## src/rtl/ff_pipeline_sync_reset.sv

```systemverilog
// Elastic register pipeline with per-stage valid bits, bubble collapsing and
// a combinational ready path; reset is synchronous and clears every stage.
module ff_pipeline_sync_reset #(
    parameter int               WIDTH       = 1,
    parameter int               DEPTH       = 1,
    parameter logic [WIDTH-1:0] RESET_VALUE = '0
) (
    input  logic                       clock,
    input  logic                       reset,
    input  logic [WIDTH-1:0]           d,
    input  logic                       in_valid,
    output logic                       in_ready,
    output logic [WIDTH-1:0]           q,
    output logic                       out_valid,
    input  logic                       out_ready,
    output logic [$clog2(DEPTH+1)-1:0] occupancy
);

    localparam int OCCW = $clog2(DEPTH + 1);

    logic [WIDTH-1:0] data [DEPTH];
    logic [DEPTH-1:0] valid;
    logic [DEPTH-1:0] advance;
    logic [DEPTH-1:0] capture;
    logic             blocked;
    logic             accept;
    logic             emit;

    // A stage is blocked only when every stage after it is occupied and the
    // sink is not taking data, which unrolls the ripple-back advance chain.
    always_comb begin
        blocked = 1'b0;
        advance = '0;
        for (int i = 0; i < DEPTH; i++) begin
            blocked = !out_ready;
            for (int j = i + 1; j < DEPTH; j++) begin
                blocked = blocked & valid[j];
            end
            advance[i] = valid[i] & ~blocked;
        end
    end

    assign in_ready  = !valid[0] || advance[0];
    assign accept    = in_valid && in_ready;
    assign emit      = advance[DEPTH-1];
    assign q         = data[DEPTH-1];
    assign out_valid = valid[DEPTH-1];

    always_comb begin
        capture    = '0;
        capture[0] = accept;
        for (int i = 1; i < DEPTH; i++) begin
            capture[i] = advance[i-1];
        end
    end

    // A stage that hands its item on goes empty unless it refills on the same edge.
    always_ff @(posedge clock) begin
        if (reset) begin
            valid     <= '0;
            occupancy <= '0;
            for (int i = 0; i < DEPTH; i++) begin
                data[i] <= RESET_VALUE;
            end
        end else begin
            for (int i = 0; i < DEPTH; i++) begin
                if (capture[i]) begin
                    valid[i] <= 1'b1;
                end else if (advance[i]) begin
                    valid[i] <= 1'b0;
                end
            end
            if (capture[0]) begin
                data[0] <= d;
            end
            for (int i = 1; i < DEPTH; i++) begin
                if (capture[i]) begin
                    data[i] <= data[i-1];
                end
            end
            if (accept && !emit) begin
                occupancy <= occupancy + OCCW'(1);
            end else if (!accept && emit) begin
                occupancy <= occupancy - OCCW'(1);
            end
        end
    end

endmodule

```

## config.mk

```make
export PLATFORM = asap7
export DESIGN_NAME = ff_pipeline_sync_reset
export DESIGN_NICKNAME = d
export VERILOG_FILES = /design/src/rtl/ff_pipeline_sync_reset.sv
export SDC_FILE = /design/constraint.sdc
export NUM_CORES = 1
export LEC_CHECK = 0
export ABC_AREA = 0
export BUFFER_PORTS_ARGS = -buffer_cell BUFx4_ASAP7_75t_R
export CAP_MARGIN = 0
export CORE_AREA = 1 1 5.1 5.3
export CORNER = BC
export CTS_CLUSTER_SIZE = 16
export DETAILED_ROUTE_END_ITERATION = 16
export DIE_AREA = 0 0 6.1 6.3
export GPL_TIMING_DRIVEN = 0
export SYNTH_ARGS = -nofsm -noshare
export SYNTH_HDL_FRONTEND = slang
export SYNTH_SLANG_ARGS = --single-unit
```

## constraint.sdc

```tcl
# times in ps, capacitances in fF
create_clock -name clock -period 140 [get_ports clock]
set_input_delay 7 -clock clock [delete_from_list [all_inputs] [get_ports clock]]
set_output_delay 7 -clock clock [all_outputs]
set_load 10 [all_outputs]
```

---- After elaboration in Yosys (flattened, before gate mapping) ----
Memories as Yosys holds them, arrays and structs flattened.
Index checks and enable logic that the tools add are counted.
operators by class
  bitwise operators ....................... 1
  add/subtract/negate cells ............... 2
  reduce and logical (&&, ||, !) cells .... 10
  multiplexer cells ....................... 11
operators with widths
  kind                                     number
  two-way mux 1 bit                        11
  nonzero test 2 bit                       2
  logical AND 1 bit                        3
  logical NOT 1 bit                        3
  adder 1 bit, second input constant       1
  bitwise AND 1 bit                        1
  logical OR 1 bit                         1
  OR reduction 1 bit                       1
  subtractor 1 bit, second input constant  1
storage, ports and cells
  bits in registers ....................... 2
  memories kept ........................... 1
  bits in writable memories ............... 1
  bits of input ports ..................... 5
memory list
  memory  words  bits a word  rd ports  clocked after memory_dff  write ports  RTL line  source
  data    1      1            1         0                         1            21        logic [WIDTH-1:0] data [DEPTH];

---- Longest topological paths before layout ----
Gate-level depths: netlist of run 1.
  depth in word-level cells ............... 8
  depth in mapped cells ................... 3
  mapped depth without buffers ............ 3

---- Worst setup path before layout of run 1 ----
Ideal clock, no wire load.
  kind .................................... flip-flop to flip-flop
  start ................................... register valid, in the netlist out_valid
  end ..................................... register valid, in the netlist out_valid
  data required time ...................... 125.1 ps
  arrival time ............................ 92.9 ps
  cell stages (with the launch flop) ...... 3
  slack ................................... 32.2 ps
  clock period less this slack ............ 107.8 ps
  setup time .............................. 14.9 ps
  cell sequence ........................... DFFHQNx1 OR2x4 AOI21x1
between the ends
  word-level cells in the longest chain between the ends .. 4
ends and longest elaborated chain
  what                                                     RTL line  source
  start: declaration                                       22        logic [DEPTH-1:0] valid;
  start signal: assignment                                 60        valid <= '0;
  start signal: indexed assignment                         68        valid[i] <= 1'b1;
  start signal: indexed assignment                         70        valid[i] <= 1'b0;
  bitwise AND 1 bit or logical NOT 1 bit (tied branches)   39, 43
  logical OR 1 bit (*)                                     43        assign in_ready = !valid[0] || advance[0];
  named net in_ready                                       12        output logic in_ready,
  logical AND 1 bit (*)                                    44        assign accept = in_valid && in_ready;
  two-way mux 1 bit or nonzero test 2 bit (tied branches)  n/a
The timed path passes the listed nets; every way through them passes the cells marked *.
A chain may end at the register's enable or synchronous reset.

---- Worst setup path in the final report of run 1 ----
  start ................................... register valid, in the netlist out_valid
  end ..................................... output port in_ready
between the ends
  word-level cells in the longest chain between the ends .. 2
ends and longest elaborated chain
  what                                                    RTL line
  bitwise AND 1 bit or logical NOT 1 bit (tied branches)  39, 43
  logical OR 1 bit (*)                                    43
  end: declaration                                        12
Every way passes the cells marked *; elsewhere a longest branch is shown, timed or not.

==> out/results.ini, run 1 <==
[routing]
drc=0
drtIter0Drc=0
first_pass_iters=1
wire_per_inst_um=0.6825
ant_nets=0
vias=205
detail_route.wirelength_um=43
avgViaCountPerCell=3.254

[floorplan]
die_y_um=6.300
dieArea_um2=38.43
io_pins=9
initial_core_util_pct=14.75
core_area_um2=16.40
row_count=15
die_w_um=6.100

[cells_and_area]
final_cells=63
fill_cells=89
postLayoutCoreUtil_pct=27.38
final_area_um2=4.491
diodes=0
nNetsFinal=39
drive_gt1_share_pct=60.61
synthToLayoutAreaGrowth_pct=85.56

[timing]
finalSetupViolations=0
fin_skew_ps=0.6483
slew-limit-headroom_pct=91.39
setup_slack_ps=4.554
fmax_ghz=7.383
grt_setup_unrepaired=no
fin_crit_sh_pct=96.75
period_minus_slack_ps=135.4
drv_slew=0
whs_ps=4.949
tns_ps=0
hold_viol_final=0
tightest_slew_ps=27.54

[critical_path]
worstPathMaxFanout=5
ff2ff_path_depth=3
r2r_start=out_valid
end_kind=primary output
slowest_stage=DFFHQNx2
setup.worst_path.start_class=register
criticalPathCategory=reg -> out
crit_path_end=in_ready
required_ps=133
crit-reg2reg-capture=occupancy
ff2ff_setup_slack_ps=34
crit_arrival_ps=128
setup.worst_path.start=out_valid
cp_slowest_stage_delay_ps=49
crit_chain=OR2x4 -> BUFx4

[clock_network]
clk_path_buf_depth=2
tritoncts=built
cts_buffers=3
cts_setup_buffers=0
cts_sinks=3
clkTransAtPathRegs_ps=7
root_buffer=BUFx2
clkLatencyLatePin_ps=25
htree_levels=1

[synthesis]
seq_area_frac_synth_pct=36.14
yosys.area_share.xor_xnor_pct=0
ys_seq_elements=3
synth_cells=20
yosys.area_share.simple_pct=25.30
yosys.area.top_type=DFFHQNx1
async_flop_share_pct=0
synthAdderAreaFrac_pct=0
syn_nets=25
synth.most_common_cell=INVx1
synth_top_area_share_pct=36.14
syn_area_per_cell_um2=0.1210
synthTopCellsByArea=DFFHQNx1 (36%), INVx1 (9.0%), AOI211x1 (7.2%), AND2x4 (6.0%), AOI21x1 (4.8%)
synth_compound_area_share_pct=29.52
yosysWarningCount=1
ys_types=14
yosys_most_used_dff=DFFHQNx1
syn_area_um2=2.420
synth_comb_area_leader=compound AO/OA/AOI/OAI gates
synth_commonest_cells=INVx1 (5), DFFHQNx1 (3)

[power_and_ir_drop]
p_per_area_nw_per_um2=28770
total_leakage_power_nw=2.491
fin_total_pwr_mw=0.1292
peakVddDrop_uv=3421

[placed_design]
placed_area_um2=4.112
hpwl_um=38.50
gp_congestion=0.4629
io_buffer_count=8
placedCellCount=58
post-place-ws_ps=30.56

[outcome]
outcome=complete, no violations

[global_route]
grt_pass1_wl_um=75
track_usage_pct=1.750
grt_overflow=0
grt_max_degree=6
grt_pass1_vias=204

[worst_hold_path]
holdCritPathClass=in -> reg

[flow_run]
maxCapViolations=0

-- final cells by class --
type	instances	area (µm²)	share of cell area [%]
sequential	3	0.8894	19.81
multi-input combinational	12	1.327	29.55
tap	30	0.8748	19.48
inverter	5	0.2187	4.870
timing repair buffer	9	0.8894	19.81
clock buffer	4	0.2916	6.494
-- critical path: cells and delay by family (launching register included) --
kind,cells,cell delay (ps)
flip-flops,1,49
buffers and inverters,1,26
AND/OR/NAND/NOR,1,27
-- layout by cell type (no fill, tap or decap) --
cell type and count:
OR2x4 1, AO21x2 1, OA211x2 1, OR2x2 1, NOR2x1 1, DFFHQNx1 2, AND2x4 1, AND2x2 1
NAND2x1 1, AOI21x1 1, BUFx2 5, AO21x1 1, INVx1 5, OAI21x1 1, DFFHQNx2 1, BUFx4 8
AOI211x1 1
-- layer usage --
metal	wire length, µm	global-route usage (%)	part of all wire (%)	vias up
M6	0	0	0	0
M2	13	2.656	30	94
M3	19	2.685	44	16
M5	3	0.9793	7.0	0
M1	-	-	-	88
M4	8	2.638	19	7
M7	0	0	0	-
-- cells by family after synthesis --
family / after synthesis
AO/OA/AOI/OAI: 6
buffers and inverters: 5
flip-flops: 3
AND/OR/NAND/NOR: 6
-- report_power, final --
part	internal, mW	leakage [nW]	switching, mW
registers	0.0361	0.518	0.00274
logic	0.0167	1.80	0.0193
clock network	0.0372	0.174	0.0172
total	0.0900	2.49	0.0392
-- worst min-delay path by stage --
stage / cells past startpoint / start / slack [ps] / end
4_1_cts: 3 / in_valid / 3 / out_valid
2_1_floorplan: 1 / reset / 2 / out_valid
6_report: 3 / in_valid / 5 / out_valid
5_1_grt: 3 / in_valid / 5 / out_valid
3_5_place_dp: 2 / reset / 20 / out_valid
3_3_place_gp: 2 / reset / 19 / out_valid
-- repair_timing --
item | 4_1_cts | 5_1_grt
setup endpoints to repair | 0 | 1
gates resized for setup | 0 | 1
hold endpoints to repair | 1 | 0
hold buffers | 1 | 0
-- state kept, by name, summed over array words and instances (netlist names) --
name and flops:
out_valid 1, occupancy 1, data 1
No activity file was read; power rests on OpenSTA's default activity.
==> run 2, diff against run 1 <==
Settings changed: CTS_BUF_LIST set to BUFx8_ASAP7_75t_R.
==> out/results.ini, run 2 (synthesis results as in run 1) <==
[critical_path]
r2r_start=out_valid
crit_path_end=in_ready
criticalPathCategory=reg -> out
ff2ff_path_depth=4
crit_chain=OR2x4 -> BUFx4
worstPathMaxFanout=2
required_ps=133
end_kind=primary output
slowest_stage=DFFHQNx2
ff2ff_setup_slack_ps=29
crit_arrival_ps=122
crit-reg2reg-capture=occupancy
cp_slowest_stage_delay_ps=40
setup.worst_path.start=out_valid
crit_buf_inv=1
cp_top_family=flip-flops
worst-path-stages=2
setup.worst_path.start_class=register

[clock_network]
tritoncts=built
clk_path_buf_depth=2
cts_buffers=3
clkLatencyLatePin_ps=30
root_buffer=BUFx8
clkTransAtPathRegs_ps=6
htree_levels=1
cts_sinks=3

[power_and_ir_drop]
total_leakage_power_nw=2.922
p_per_area_nw_per_um2=39560
peakVddDrop_uv=6089

[timing]
fin_skew_ps=0.2242
tns_ps=0
drv_slew=0
period_minus_slack_ps=129.2
finalSetupViolations=0
tightest_slew_ps=22.12
whs_ps=3.724
slew-limit-headroom_pct=93.09
fin_crit_sh_pct=92.29
hold_viol_final=0
grt_setup_unrepaired=no
fmax_ghz=7.739

[global_route]
grt_overflow=0
grt_pass1_vias=218
track_usage_pct=1.827
grt_pass1_wl_um=82
grt_max_degree=5

[routing]
avgViaCountPerCell=3.231
detail_route.wirelength_um=47
vias=210
drtIter0Drc=1
drc=0
first_pass_iters=2
ant_nets=0
wire_per_inst_um=0.7231

[flow_run]
maxCapViolations=0

[cells_and_area]
synthToLayoutAreaGrowth_pct=103.6
final_cell_mix=BUFx4 (8), INVx1 (6), BUFx8 (3)
seqCellArea_um2=0.8894
multi_input_area_um2=1.327
diodes=0
drive_gt1_share_pct=60.00
final_common_cell=BUFx4
nNetsFinal=41
fill_cells=89

[worst_hold_path]
holdCritPathClass=in -> reg

[floorplan]
dieArea_um2=38.43
row_count=15
core_area_um2=16.40
die_w_um=6.100
io_pins=9
initial_core_util_pct=14.75
die_y_um=6.300

[outcome]
outcome=complete, no violations

[placed_design]
gp_congestion=0.4629
io_buffer_count=8
hpwl_um=38.50

[run 2: cell count changes in the layout (fill, tap and decap cells not counted), sizes merged]
cell | before | now
INV | 5 | 6
BUF | 13 | 14
[run 2: how the worst min path moves through the flow]
stage / slack [ps] / to / depth (start not counted) / from
after global routing: 4 / data[0] / 2 / d
after floorplan: 2 / out_valid / 1 / reset
after detailed placement: 20 / out_valid / 2 / reset
after CTS: 4 / data[0] / 2 / d
after global placement: 19 / out_valid / 2 / reset
final: 4 / data[0] / 2 / d
[run 2: power by group]
group          switching (mW)  internal, mW  leakage (nW)
sequential            0.00183        0.0362         0.518
combinational          0.0207        0.0181          1.93
clock                  0.0204        0.0978         0.473
total                  0.0429         0.152          2.92
[run 2: per-stage QoR]
step / util, % / cells / total power [mW] / cell area, µm² / setup WS, ps
floorplan: - / 20 / 0.06243 / 2.420 / 32.20
global placement: 25.07 / 58 / 0.07483 / 4.112 / 30.63
detailed placement: 25.07 / 58 / 0.07495 / 4.112 / 30.56
finish: 30.04 / 65 / 0.1950 / 4.928 / 10.79
CTS: 30.04 / 65 / 0.1963 / 4.928 / 10.68
global route: 30.04 / 65 / 0.1997 / 4.928 / 9.216
[run 2: area by class of cell]
cell class / instances / area share (%)
well taps: 30 / 17.75
repair buffers: 11 / 21.30
inverters: 5 / 4.438
flip-flops and latches: 3 / 18.05
multi-input cells: 12 / 26.92
clock buffers: 3 / 10.65
clock inverters: 1 / 0.8876
[run 2: per-layer routing]
metal  part of all wire, %  wire, µm  track usage, %  vias to the layer above
M1                       -         -               -                       92
M2                      30        14           2.860                       98
M3                      47        22           3.173                       15
M4                      15         7           2.523                        5
M5                     4.3         2          0.6529                        0
M6                       0         0               0                        0
M7                       0         0               0                        -
[run 2: what timing repair did]
action | CTS | global route
endpoints found under the hold margin | 1 | 0
gates resized for setup | 1 | 0
setup buffers | 1 | 0
setup endpoints to repair | 1 | 0
hold buffers | 2 | 0
[run 2: worst reg2reg max path, stage delays in order, from the launching register on]
cell	delay [ps]
DFFHQNx2	40
BUFx3	19
AND2x4	16
AO21x1	15
AO21x2	17
